$ cat config.mk
export PLATFORM = asap7
export DESIGN_NAME = mips_dmem_wbuf
export DESIGN_NICKNAME = d
export VERILOG_FILES = /design/src/rtl/mips_dmem_wbuf.sv
export SDC_FILE = /design/constraint.sdc
export NUM_CORES = 1
export LEC_CHECK = 0
export CAP_MARGIN = 20
export CORE_ASPECT_RATIO = 1.2
export CORE_MARGIN = 1.5
export CORE_UTILIZATION = 61
export CORNER = WC
export CTS_BUF_LIST = BUFx8_ASAP7_75t_R
export DETAILED_ROUTE_END_ITERATION = 8
export DONT_BUFFER_PORTS = 1
export PLACE_DENSITY_LB_ADDON = 0.1
export SETUP_SLACK_MARGIN = 10.0
export SLEW_MARGIN = 20
export SYNTH_ARGS = -nofsm -noshare
export SYNTH_HDL_FRONTEND = slang
export SYNTH_SLANG_ARGS = --single-unit
$ cat constraint.sdc
# times in ps, capacitances in fF
create_clock -name clk -period 1820 [get_ports clk]
set_clock_uncertainty 15 [all_clocks]
set_input_delay 364 -clock clk [delete_from_list [all_inputs] [get_ports clk]]
set_output_delay 364 -clock clk [all_outputs]
set_load 1 [all_outputs]
$ cat src/rtl/mips_dmem_wbuf.sv
// Write buffer between the MIPS memory stage and backing data memory: circular FIFO
// of word writes, drained one entry per acked cycle, with newest-match load forwarding.
module mips_dmem_wbuf #(
  parameter int DEPTH = 4
) (
  input  logic        clk,
  input  logic        reset,
  input  logic        data_rd_wr,
  input  logic [31:0] data_addr,
  input  logic [31:0] data_out,
  output logic [31:0] data_in,
  output logic        wb_full,
  output logic        wb_overflow,
  output logic [31:0] mem_rd_addr,
  input  logic [31:0] mem_rd_data,
  output logic        mem_wr_req,
  output logic [31:0] mem_wr_addr,
  output logic [31:0] mem_wr_data,
  input  logic        mem_wr_ack
);
  localparam int PW = $clog2(DEPTH);
  localparam int CW = PW + 1;

  logic [29:0]   addr_q [DEPTH];
  logic [31:0]   data_q [DEPTH];
  logic [PW-1:0] head_q, head_d;
  logic [PW-1:0] tail_q, tail_d;
  logic [CW-1:0] count_q, count_d;
  logic          overflow_q, overflow_d;
  logic          wr_cmd, push, pop;
  logic [PW-1:0] fwd_idx;
  logic          unused_addr_bits;

  assign unused_addr_bits = ^data_addr[1:0];

  assign wr_cmd      = ~data_rd_wr;
  assign wb_full     = (count_q == CW'(DEPTH));
  assign mem_wr_req  = (count_q != '0);
  assign push        = wr_cmd & ~wb_full;
  assign pop         = mem_wr_req & mem_wr_ack;
  assign wb_overflow = overflow_q;
  assign mem_rd_addr = {data_addr[31:2], 2'b00};
  assign mem_wr_addr = {addr_q[head_q], 2'b00};
  assign mem_wr_data = data_q[head_q];

  always_comb begin
    head_d     = head_q;
    tail_d     = tail_q;
    count_d    = count_q;
    overflow_d = overflow_q | (wr_cmd & wb_full);
    if (push) tail_d = tail_q + PW'(1);
    if (pop)  head_d = head_q + PW'(1);
    case ({push, pop})
      2'b10:   count_d = count_q + CW'(1);
      2'b01:   count_d = count_q - CW'(1);
      default: count_d = count_q;
    endcase
  end

  always_ff @(posedge clk or posedge reset) begin
    if (reset) begin
      head_q     <= '0;
      tail_q     <= '0;
      count_q    <= '0;
      overflow_q <= 1'b0;
    end else begin
      head_q     <= head_d;
      tail_q     <= tail_d;
      count_q    <= count_d;
      overflow_q <= overflow_d;
    end
  end

  // Entry storage is never cleared; count alone decides which slots are live.
  always_ff @(posedge clk) begin
    if (push) begin
      addr_q[tail_q] <= data_addr[31:2];
      data_q[tail_q] <= data_out;
    end
  end

  // Walk live entries oldest to newest so the youngest match wins.
  always_comb begin
    data_in = mem_rd_data;
    fwd_idx = head_q;
    for (int i = 0; i < DEPTH; i++) begin
      fwd_idx = head_q + PW'(i);
      if ((CW'(i) < count_q) && (addr_q[fwd_idx] == data_addr[31:2]))
        data_in = data_q[fwd_idx];
    end
  end

endmodule

==> After elaboration in Yosys (flattened, before gate mapping) <==
Memory sizes are Yosys's and may differ from the RTL's.
Cells that the tools add are included.
W data, S select, Z words.
{ "op_classes": {"n_eq_ne": 7, "n_bitwise": 6, "magnitude_cmp": 4, "n_mux": 7, "addsub": 6, "reduce_logical": 6} }
{ "ops": {"columns": ["op", "count"], "rows": [
  ["$mux W32", 4],
  ["$eq A30 B30 Y1", 4],
  ["$lt A1 B3 Y1 const A", 2],
  ["$lt A2 B3 Y1 const A", 2],
  ["$pmux W3 S2", 1],
  ["$add A2 B1 Y2 const B", 2],
  ["$add A2 B2 Y2 const B", 2],
  ["$logic_and A1 B1 Y1", 4],
  ["$add A3 B1 Y3 const B", 1],
  ["$and A1 B1 Y1", 3],
  ["$eq A3 B3 Y1 const B", 1],
  ["$reduce_bool A3 Y1", 1],
  ["$sub A3 B1 Y3 const B", 1],
  ["$eq A2 B1 Y1 const B", 1],
  ["$eq A2 B2 Y1 const B", 1],
  ["$mux W1", 2],
  ["$not A1 Y1", 2],
  ["$reduce_bool A2 Y1", 1],
  ["$or A1 B1 Y1", 1]
]} }
{ "word_totals": {"output_inout_bits": 131, "memories": 2, "elab_cells": 42, "register_bits": 8, "mem_bits_rw": 248, "in_bits": 100} }
{ "mem_list": {"columns": ["memory", "words", "width", "read_ports", "rd_ports_with_merged_regs", "write_ports", "line_no", "text"], "rows": [
  ["data_q", 4, 32, 4, 0, 1, "25", "logic [31:0] data_q [DEPTH];"],
  ["addr_q", 4, 30, 4, 0, 1, "24", "logic [29:0] addr_q [DEPTH];"]
]} }

==> Depth between registers and ports, before layout <==
Gate-level depths: netlist (run 1).
An unclocked memory read counts as a cell.
{ "logic_depth": {"ltp_word": 7, "mapped_depth": 15, "depth_no_buf": 9} }

==> Worst setup path before layout (run 1) <==
OpenSTA, ideal clock, no wires.
{ "synth_path": {"path_type": "in2out", "startpoint": "in data_addr[3]", "endpoint": "out data_in[10]", "path_stages": 11, "slack_ps": 539.3, "path_buffers": 2, "arrival_ps": 901.7, "path_cell_list": "BUFx2 INVx1 AND2x2 AO22x1 OR5x1 OR4x1 OR5x1 OA222x2 BUFx2 OA21x2 OR3x1"} }
{ "synth_between": {"elab_chain_len": 6, "elab_cells_between_ends": 12, "cone_classes": "4 x eq/ne; 4 x mux; 4 x reduce/logical"} }
{ "synth_lines": {"columns": ["element", "line_no", "text"], "rows": [
  ["start, declared", "9", "input logic [31:0] data_addr,"],
  ["$eq A30 B30 Y1", "88", "if ((CW'(i) < count_q) && (addr_q[fwd_idx] == data_addr[31:2]))"],
  ["$logic_and A1 B1 Y1", "88", null],
  ["$mux W32 (3 in a row)", "88", null],
  ["$mux W32 *", "88", null],
  ["end, declared", "11", "output logic [31:0] data_in,"]
]} }
Mark *: on every way between the ends. The rest lies on a longest branch, timed or not.

==> Final worst setup path (run 1) <==
{ "layout_path": {"startpoint": "reg head_q[1]", "endpoint": "out data_in[24]"} }
{ "layout_between": {"elab_chain_len": 7, "elab_cells_between_ends": 17, "cone_classes": "3 x add/sub; 4 x eq/ne; 4 x mux; 4 x reduce/logical; 2 x memory"} }
{ "layout_lines": {"columns": ["element", "line_no", "text"], "rows": [
  ["start, declared", "26", "logic [PW-1:0] head_q, head_d;"],
  ["start signal, assigned", "62", "head_q <= '0;"],
  ["start signal, assigned", "67", "head_q <= head_d;"],
  ["$add A2 B1 Y2 / $mem_v2 Z4 W30 (equally long branches)", null, null],
  ["$mem_v2 Z4 W30 / $eq A30 B30 Y1 (equally long branches)", null, null],
  ["$eq A30 B30 Y1 / $logic_and A1 B1 Y1 (equally long branches)", "88", null],
  ["$logic_and A1 B1 Y1 / $mux W32 (equally long branches)", "88", null],
  ["$mux W32 (2 in a row)", "88", null],
  ["$mux W32 *", "88", null]
]} }
Marked as above.

==> flow_metrics.env, run 1 <==
export IMPL_grt_busiest_layer="M3"
export IMPL_synthCells=2945
export IMPL_grt_pass1_vias=22400
export IMPL_start_util_pct=61.7
export IMPL_pin_count=231
export IMPL_ys_seq_elements=256
export IMPL_cp_cell_sequence="BUFx5, BUFx6f, NOR2x1, OA211x2, AO21x1, OR5x1, NOR3x1, AND4x1, BUFx2, AND4x1, AO21x1, OR3x1"
export IMPL_cts_buffers=34
export IMPL_drtAntennaViolNets=0
export IMPL_post_route_period_util_pct=84.8
export IMPL_core_area_um2=530
export IMPL_swShare_pct=42.9
export IMPL_grtUsagem2_pct=27.6
export IMPL_cp_slowest_cell="BUFx2"
export IMPL_synth_area_leaders="DFFHQNx1 (22%), AO21x1 (13%), NOR2x1 (8.2%)"
export IMPL_synth_top_area_cell="DFFHQNx1"
export IMPL_pre_cts_ws_ps=439
export IMPL_drv_cap=0
export IMPL_drt_pass1_iter_count=4
export IMPL_grt_pass1_wl_um=12300
export IMPL_post_dp_hpwl_um=5910
export IMPL_power_frac_comb_pct=67.6
export IMPL_fillerInstances=2972
export IMPL_drc=0
export IMPL_leakagePower_nw=3610
export IMPL_switching_power_uw=582
export IMPL_async_flop_share_pct=3.13
export IMPL_gp_congestion=0.640
export IMPL_nets=2831
export IMPL_finalWorstSetupSlack_ps=277
export IMPL_worstReg2RegStart="count_q[2]"
export IMPL_io_buffers=0
export IMPL_htree_levels=2
export IMPL_hold_viol=0
export IMPL_power_frac_clock_pct=8.2
export IMPL_area_growth_pct=-0.512
export IMPL_hp_start="data_q[1][6]"
export IMPL_placed_cells=2869
export IMPL_critPathArrivalTime_ps=1164
export IMPL_synth_top_area_share_pct=22.1
export IMPL_p_int_uw=772
export IMPL_min_path_type="flop to flop"
export IMPL_die_w_um=24.1
export IMPL_pwr_density_cell_nw_per_um2=4170
export IMPL_synthesis_area_um2=327
export IMPL_first_iter_violations=642
export IMPL_clock_sinks=256
export IMPL_cts_resized=0
export IMPL_clockBufferDepth=3
export IMPL_rsz0062_at_grt="no"
export IMPL_drv_slew=0
export IMPL_setup_violations=0
export IMPL_outcome="finished clean"
export IMPL_worstMarginPinSlew_ps=253
export IMPL_slew_headroom_pct=21.0
export IMPL_syn_mean_instance_area_um2=0.111
export IMPL_globalRouteTotalUtil_pct=14.0
export IMPL_row_count=93
export IMPL_rr_worst_depth=8
export IMPL_fin_tns_setup_ps=0
export IMPL_clk_latency_ps=118
export IMPL_hold_buffers=0
export IMPL_grt_max_degree=105
export IMPL_ir_worst_vdd_mv=2.03
export IMPL_drive_above_1_share_pct=27.7
export IMPL_grt_overflow=0
export IMPL_final_common_cell="AO21x1"
export IMPL_crit_type="flop to output pin"
export IMPL_cp_max_fo=84
export IMPL_stdcell_count=2939
export IMPL_reg2reg_to="addr_q[0][11]"
export IMPL_placed_cell_area_um2=314
export IMPL_start_kind="flop"
export IMPL_cp_end_kind="output pin"
export IMPL_mostFrequentLayoutCells="AO21x1 (504), NOR2x1 (306), DFFHQNx1 (248), AND2x2 (244), OA211x2 (221)"
export IMPL_vias=25300
export IMPL_timing_fmax_mhz=648
export IMPL_final_area_um2=325
export IMPL_cp_required_ps=1441
export IMPL_r2r_setup_slack_ps=1049
export IMPL_die_h_um=28.4
export IMPL_cts_root_buffer="BUFx8"
export IMPL_drt_total_wl_um=8300
export IMPL_cts_setup_buffers=0
export IMPL_tritoncts="done"
export IMPL_diodes=0
export IMPL_endpoint="data_in[24]"
export IMPL_dieArea_um2=685
export IMPL_avgViaCountPerCell=8.62
export IMPL_ys_seq_area_share_pct=23.0
export IMPL_seq_power_share_pct=24.3
export IMPL_crit_start="head_q[1]"
export IMPL_ys_warnings_count=1
export IMPL_grtUsagem3_pct=29.9
export IMPL_m4_usage_pct=5.26
export IMPL_synth_flop_cell="DFFHQNx1"
export IMPL_clk_pin_slew_worst_paths_ps=23
export IMPL_fin_crit_ps=1543
export IMPL_yosys_cell_types_count=39
export IMPL_slowest_delay_ps=128
export IMPL_wire_per_inst_um=2.82
[power groups by stage]
stage	Combinational, mW	Sequential [mW]	Clock (mW)
2_1_floorplan	0.824	0.324	0
3_3_place_gp	0.889	0.333	0
3_5_place_dp	0.899	0.333	0
4_1_cts	0.902	0.329	0.112
5_1_grt	0.956	0.334	0.117
6_report	0.917	0.329	0.111
[through the flow]
stage / util [%] / power (mW) / hold slack [ps]
after floorplan: - / 1.15 / 86.2
after global placement: 59.1 / 1.22 / 91.3
after detailed placement: 59.2 / 1.23 / 89.8
after CTS: 60.7 / 1.34 / 91.1
after global routing: 61.4 / 1.41 / 93.6
final: 61.4 / 1.36 / 90.8
[final cells by class]
cell class / count / area [µm²] / area share, %
inverters: 183 / 8.12 / 2.50
repair buffers: 46 / 7.23 / 2.22
tie cells: 12 / 0.525 / 0.161
clock inverters: 16 / 0.787 / 0.242
well taps: 186 / 5.42 / 1.67
flip-flops and latches: 256 / 75.3 / 23.2
multi-input cells: 2198 / 221 / 67.8
clock buffers: 42 / 7.35 / 2.26
[state kept, by name (all words and copies together), names as in the netlist]
name	flops
data_q	128
addr_q	120
count_q	3
head_q	2
tail_q	2
wb_overflow	1
[cells in the mapped netlist (all sizes together) (64+ instances only)]
cell / n
AO21: 504
BUF: 306
NOR2: 306
DFFHQN: 248
AND2: 244
OA211: 221
INV: 183
NAND2: 171
AOI21: 104
OA21: 86
AND4: 80
OR3: 69
XNOR2: 64
[logic make-up (layout without fill, tap and decap cells)]
family          count (synthesis)  after routing  synth area share, %
compound gates               1073           1073                 34.4
simple gates                 1056           1056                 29.7
buf+inv                       489            287                 9.49
flops                         256            256                 23.0
xor+xnor                       69             69                 3.38
other cells                     2             12               0.0267
[critical path: cells and delay by family (launching register included)]
kind / cells / cell delay [ps]
AOI/OAI and AO/OA: 3 / 149
and+or+nand+nor: 6 / 366
DFF: 1 / 104
buffers and inverters: 3 / 353
[worst min path at each step]
stage                    end  slack (ps)  cells after the start
3_5_place_dp    data_q[1][4]          90                      2
3_3_place_gp     wb_overflow          91                      2
5_1_grt        data_q[1][24]          94                      2
2_1_floorplan    wb_overflow          86                      2
4_1_cts          wb_overflow          91                      2
6_report        data_q[1][6]          91                      2
[routing by layer]
layer | up-vias | wire length, µm
M7 | - | 0
M1 | 9833 | -
M3 | 1560 | 4160
M5 | 0 | 476
M6 | 0 | 0
M4 | 288 | 1020
M2 | 13700 | 2640
Note: power is estimated with default switching activity, not from simulation.
==> run 2: changes to the inputs <==
- CORE_UTILIZATION: 61 -> 59
- clock period: 1820 -> 1419 ps (I/O delays scaled with it)
==> run 2 against run 1 <==
Against the previous run:
- die area rose by 3.0%
- sequential share of layout area barely moved
- clock power rose by 23%
- critical endpoint is now data_in[3]
==> flow_metrics.env, run 2 (synthesis gave the netlist of run 1 again) <==
export IMPL_outcome="finished clean"
export IMPL_clk_latency_ps=118
export IMPL_final_area_um2=325
export IMPL_min_path_cells=2
export IMPL_critPathArrivalTime_ps=1078
export IMPL_finalPower_mw=1.74
export IMPL_io_buffers=0
export IMPL_min_to="wb_overflow"
export IMPL_gp_congestion=0.628
export IMPL_drv_cap=0
export IMPL_htree_levels=2
export IMPL_finalWorstSetupSlack_ps=41.8
export IMPL_drtAntennaViolNets=0
export IMPL_pre_cts_ws_ps=194
export IMPL_reg2reg_to="addr_q[1][5]"
export IMPL_wl_m2_um=2780
export IMPL_start_kind="flop"
export IMPL_mostFrequentLayoutCells="AO21x1 (504), NOR2x1 (306), DFFHQNx1 (248), AND2x2 (244), OA211x2 (221)"
export IMPL_drive_above_1_share_pct=27.9
export IMPL_hold_buffers=0
export IMPL_row_count=95
export IMPL_cp_cell_sequence="BUFx6f, NOR2x1, OA211x2, AO21x1, OR5x1, NOR3x1, AND4x1, BUFx2, AND4x1, AO21x1, OR3x1"
export IMPL_core_area_um2=550
export IMPL_cts_resized=0
export IMPL_largest_register="data_q"
export IMPL_worstMarginPinSlew_ps=254
export IMPL_timing_fmax_mhz=726
export IMPL_hold_viol=0
export IMPL_r2r_setup_slack_ps=690
export IMPL_m3_length_um=4300
export IMPL_grt_max_degree=105
export IMPL_top_regs="data_q (128), addr_q (120), count_q (3)"
export IMPL_rsz0062_at_grt="no"
export IMPL_placed_cell_area_um2=315
export IMPL_ir_worst_vdd_mv=2.44
export IMPL_slew_headroom_pct=20.5
export IMPL_setup_violations=0
export IMPL_path_delay_family="simple AND/OR/NAND/NOR gates"
export IMPL_final_common_cell="AO21x1"
export IMPL_post_route_period_util_pct=97.1
export IMPL_wire_per_inst_um=2.86
export IMPL_drt_pass1_iter_count=4
export IMPL_drv_slew=0
export IMPL_hp_start="wb_overflow"
export IMPL_pin_count=231
export IMPL_die_h_um=28.8
export IMPL_die_w_um=24.5
export IMPL_clockBufferDepth=3
export IMPL_vias=25900
export IMPL_cts_setup_buffers=0
export IMPL_grt_pass1_vias=22600
export IMPL_path_buf_inv=2
export IMPL_min_path_type="flop to flop"
export IMPL_pwr_density_cell_nw_per_um2=5350
export IMPL_tritoncts="done"
export IMPL_crit_type="flop to output pin"
export IMPL_clk_pin_slew_worst_paths_ps=23
export IMPL_worstReg2RegStart="count_q[2]"
export IMPL_post_dp_hpwl_um=6120
export IMPL_nets=2840
export IMPL_cp_max_fo=82
export IMPL_cp_required_ps=1120
export IMPL_grt_overflow=0
export IMPL_first_iter_violations=652
export IMPL_slowest_delay_ps=154
export IMPL_cp_end_kind="output pin"
export IMPL_cts_buffers=34
export IMPL_drc=0
export IMPL_fin_crit_ps=1377
export IMPL_fillerInstances=3105
export IMPL_cts_root_buffer="BUFx8"
export IMPL_wl_m4_um=964
export IMPL_diodes=0
export IMPL_area_growth_pct=-0.713
export IMPL_start_util_pct=59.5
export IMPL_leakagePower_nw=3570
export IMPL_dieArea_um2=705
export IMPL_avgViaCountPerCell=8.77
export IMPL_rr_worst_depth=10
export IMPL_fin_tns_setup_ps=0
export IMPL_drt_total_wl_um=8430
export IMPL_clock_sinks=256
export IMPL_grt_pass1_wl_um=12600
export IMPL_largest_reg_flops=128
export IMPL_globalRouteTotalUtil_pct=13.8
export IMPL_cp_slowest_cell="DFFASRHQNx1"
-- run 2: area by class of cell --
cell class / count / area [µm²] / area share (%)
flip-flops and latches: 256 / 75.3 / 23.2
clock buffers: 40 / 7.00 / 2.16
multi-input cells: 2198 / 221 / 67.9
clock inverters: 17 / 0.802 / 0.247
tie cells: 12 / 0.525 / 0.162
inverters: 183 / 8.12 / 2.50
well taps: 190 / 5.54 / 1.71
repair buffers: 55 / 6.79 / 2.09
-- run 2: routing by layer --
metal	up-vias	global-route usage [%]	part of all wire, %
M7	-	0	0
M6	0	0	0
M5	0	3.94	4.5
M4	291	4.29	11
M3	1592	30.1	51
M2	14200	28.6	33
M1	9850	-	-
-- run 2: worst register-to-register path: stages, from the launching register on --
cell,delay (ps)
DFFASRHQNx1,150
INVx1,41
AND3x1,47
OR2x2,51
NOR2x1,27
AND2x2,79
BUFx6f,54
BUFx10,43
BUFx5,105
NOR2x1,73
AO21x1,40
-- run 2: how the worst max path moves through the flow --
stage | start | endpoint | slack (ps) | cells past startpoint
floorplan | data_addr[3] | data_in[10] | 299 | 11
global placement | head_q[0] | data_in[24] | 201 | 10
detailed placement | head_q[0] | data_in[28] | 194 | 11
CTS | head_q[0] | data_in[28] | 62 | 11
global route | head_q[1] | data_in[24] | 22 | 13
finish | head_q[1] | data_in[3] | 42 | 11
-- run 2: through the flow --
stage	util [%]	hold WS (ps)	std cells
final	59.0	90.7	2951
after floorplan	-	86.2	2955
after detailed placement	57.3	89.7	2887
after CTS	58.7	91.2	2944
after global routing	59.0	94.4	2951
after global placement	57.2	91.2	2883
-- run 2: power breakdown --
group / switching, mW / internal [mW]
sequential: 0.0927 / 0.331
combinational: 0.595 / 0.578
clock: 0.0608 / 0.0763
==> run 3: changes to the inputs <==
- ABC_AREA: unset -> 1
- CORE_ASPECT_RATIO: 1.2 -> 0.75
- CORE_UTILIZATION: 59 -> 60
==> run 3 against run 2 <==
Against the previous run:
- synthesized area rose by 26%
- via count rose by 21%
- worst hold slack improved by 4.9 ps
- cell area rose by 27%
- largest cell class unchanged
- critical path type unchanged
==> flow_metrics.env, run 3 <==
export IMPL_outcome="finished clean"
export IMPL_drive_above_1_share_pct=12.7
export IMPL_ys_seq_area_share_pct=18.2
export IMPL_largest_register="data_q"
export IMPL_largest_reg_flops=128
export IMPL_drc=0
export IMPL_cp_end_kind="output pin"
export IMPL_hold_buffers=0
export IMPL_start_kind="flop"
export IMPL_cts_resized=0
export IMPL_grt_overflow=0
export IMPL_clk_latency_ps=123
export IMPL_min_path_cells=2
export IMPL_ys_warnings_count=1
export IMPL_hp_start="data_q[3][7]"
export IMPL_row_count=83
export IMPL_clock_sinks=256
export IMPL_rsz0062_at_grt="no"
export IMPL_grt_pass1_wl_um=15200
export IMPL_area_growth_pct=-0.564
export IMPL_placed_cells=3844
export IMPL_synthCells=3871
export IMPL_drv_slew=0
export IMPL_synth_flop_cell="DFFHQNx1"
export IMPL_die_h_um=25.7
export IMPL_final_common_cell="NOR2x1"
export IMPL_grt_pass1_vias=27500
export IMPL_pin_count=231
export IMPL_synthesis_area_um2=413
export IMPL_wire_per_inst_um=2.58
export IMPL_yosys_cell_types_count=33
export IMPL_synth_comb_area_leader="simple AND/OR/NAND/NOR gates"
export IMPL_cts_buffers=35
export IMPL_synth_xor_area_share_pct=1.87
export IMPL_avgViaCountPerCell=8.02
export IMPL_vias=31500
export IMPL_io_buffers=0
export IMPL_drv_cap=0
export IMPL_r2r_setup_slack_ps=649
export IMPL_synth_top_area_cell="DFFHQNx1"
export IMPL_tritoncts="done"
export IMPL_clk_pin_slew_worst_paths_ps=24
export IMPL_top_regs="data_q (128), addr_q (120), count_q (3)"
export IMPL_htree_levels=2
export IMPL_gp_congestion=0.624
export IMPL_syn_mean_instance_area_um2=0.107
export IMPL_final_core_util_pct=60.6
export IMPL_reg2reg_to="addr_q[3][26]"
export IMPL_hold_viol=0
export IMPL_multi_input_area_um2=301
export IMPL_post_route_period_util_pct=94.2
export IMPL_fin_tns_setup_ps=0
export IMPL_setup_violations=0
export IMPL_cts_root_buffer="BUFx8"
export IMPL_min_to="data_q[3][7]"
export IMPL_synthMostInstantiatedCell="NOR2x1"
export IMPL_stdcell_count=3923
export IMPL_async_flop_share_pct=3.13
export IMPL_drt_pass1_iter_count=7
export IMPL_fillerInstances=3764
export IMPL_clockBufferDepth=3
export IMPL_core_area_um2=679
export IMPL_synthAdderAreaFrac_pct=0
export IMPL_yosys_area_share_simple_pct=42.7
export IMPL_dieArea_um2=857
export IMPL_timing_fmax_mhz=748
export IMPL_worstReg2RegStart="count_q[2]"
export IMPL_cts_setup_buffers=0
export IMPL_drt_total_wl_um=10100
export IMPL_critPathArrivalTime_ps=1038
export IMPL_synth_common_cells="NOR2x1 (816), NAND2x1 (611), AO21x1 (545), AOI21x1 (301), OAI21x1 (259)"
export IMPL_ys_seq_elements=256
export IMPL_rr_worst_depth=10
export IMPL_grt_max_degree=92
export IMPL_seqCellArea_um2=75.3
export IMPL_first_iter_violations=657
export IMPL_cp_max_fo=34
export IMPL_post_dp_hpwl_um=7530
export IMPL_die_w_um=33.3
export IMPL_cp_required_ps=1120
export IMPL_diodes=0
export IMPL_synth_area_leaders="DFFHQNx1 (17%), NOR2x1 (17%), NAND2x1 (13%)"
export IMPL_start_util_pct=60.9
export IMPL_slew_headroom_pct=7.44
export IMPL_nets=3789
export IMPL_fin_crit_ps=1336
export IMPL_min_path_type="flop to flop"
export IMPL_globalRouteTotalUtil_pct=13.7
export IMPL_mostFrequentLayoutCells="NOR2x1 (816), NAND2x1 (611), AO21x1 (545), AOI21x1 (301), OAI21x1 (259)"
export IMPL_drtAntennaViolNets=0
export IMPL_synth_compound_area_share_pct=28.3
export IMPL_synth_top_area_share_pct=17.5
export IMPL_worstMarginPinSlew_ps=296
export IMPL_crit_type="flop to output pin"
-- run 3: changes by cell type in the layout (fill, tap and decap cells not counted), sizes merged, moves of 39 or more --
cell | previous run | this run
AO22 | 39 | 0
AND4 | 80 | 1
OAI21 | 47 | 259
AOI21 | 104 | 301
OA211 | 221 | 0
AND3 | 55 | 116
OA21 | 86 | 18
NOR2 | 306 | 820
XNOR2 | 64 | 3
AO21 | 504 | 545
XOR2 | 5 | 45
NAND2 | 171 | 617
NAND3 | 6 | 93
OR3 | 69 | 5
-- run 3: logic make-up after synthesis --
family | Yosys count
buffers and inverters | 503
other | 2
AOI/OAI and AO/OA | 1137
xor gates and xnor gates | 48
and+or+nand+nor | 1925
DFF | 256
-- run 3: area by class of cell --
type                            count  share of cell area, %
Clock buffer                       43                   1.83
Tie cell                           12                  0.128
Tap cell                          208                   1.48
Inverter                          202                   2.27
Clock inverter                     20                  0.280
Sequential cell                   256                   18.3
Timing Repair Buffer               72                   2.38
Multi-Input combinational cell   3110                   73.3
-- run 3: worst max path at each step --
stage                  start           to
2_1_floorplan  data_addr[17]  data_in[11]
3_3_place_gp       head_q[0]  data_in[26]
3_5_place_dp       head_q[0]  data_in[26]
4_1_cts            head_q[0]  data_in[26]
5_1_grt            head_q[0]  data_in[26]
6_report           head_q[1]   data_in[8]
-- run 3: through the flow --
step / worst slack, ps / hold WS [ps] / area, µm²
3_3_place_gp: 170 / 92.2 / 398
5_1_grt: 38.2 / 99.4 / 411
4_1_cts: 25.9 / 95.8 / 407
2_1_floorplan: 407 / 86.2 / 414
3_5_place_dp: 165 / 94.4 / 398
6_report: 82.6 / 95.6 / 411
-- run 3: layer usage --
| metal | track usage (%) | up-vias | routed length, µm |
|---|---|---|---|
| M6 | 0 | 0 | 0 |
| M1 | - | 12100 | - |
| M7 | 0 | - | 0 |
| M3 | 26.7 | 1917 | 4660 |
| M5 | 3.01 | 2 | 361 |
| M2 | 32.6 | 17100 | 3750 |
| M4 | 4.65 | 313 | 1330 |
-- run 3: critical path, stage by stage (launching register included) --
cell and delay (ps):
DFFASRHQNx1 114, BUFx4f 51, XOR2x2 61, BUFx6f 46
BUFx16f 48, BUFx16f 44, NOR2x1 31, AO21x1 38
XOR2x2 64, NOR2x1 24, AND2x2 33, NAND2x1 23
NOR2x1 37, NAND2x2 79, INVx2 95, NAND2x1 42
OAI21x1 32
Power of run 3 is not shown: default switching activity piles up to over one toggle a cycle in this logic, so the estimate is an artifact.
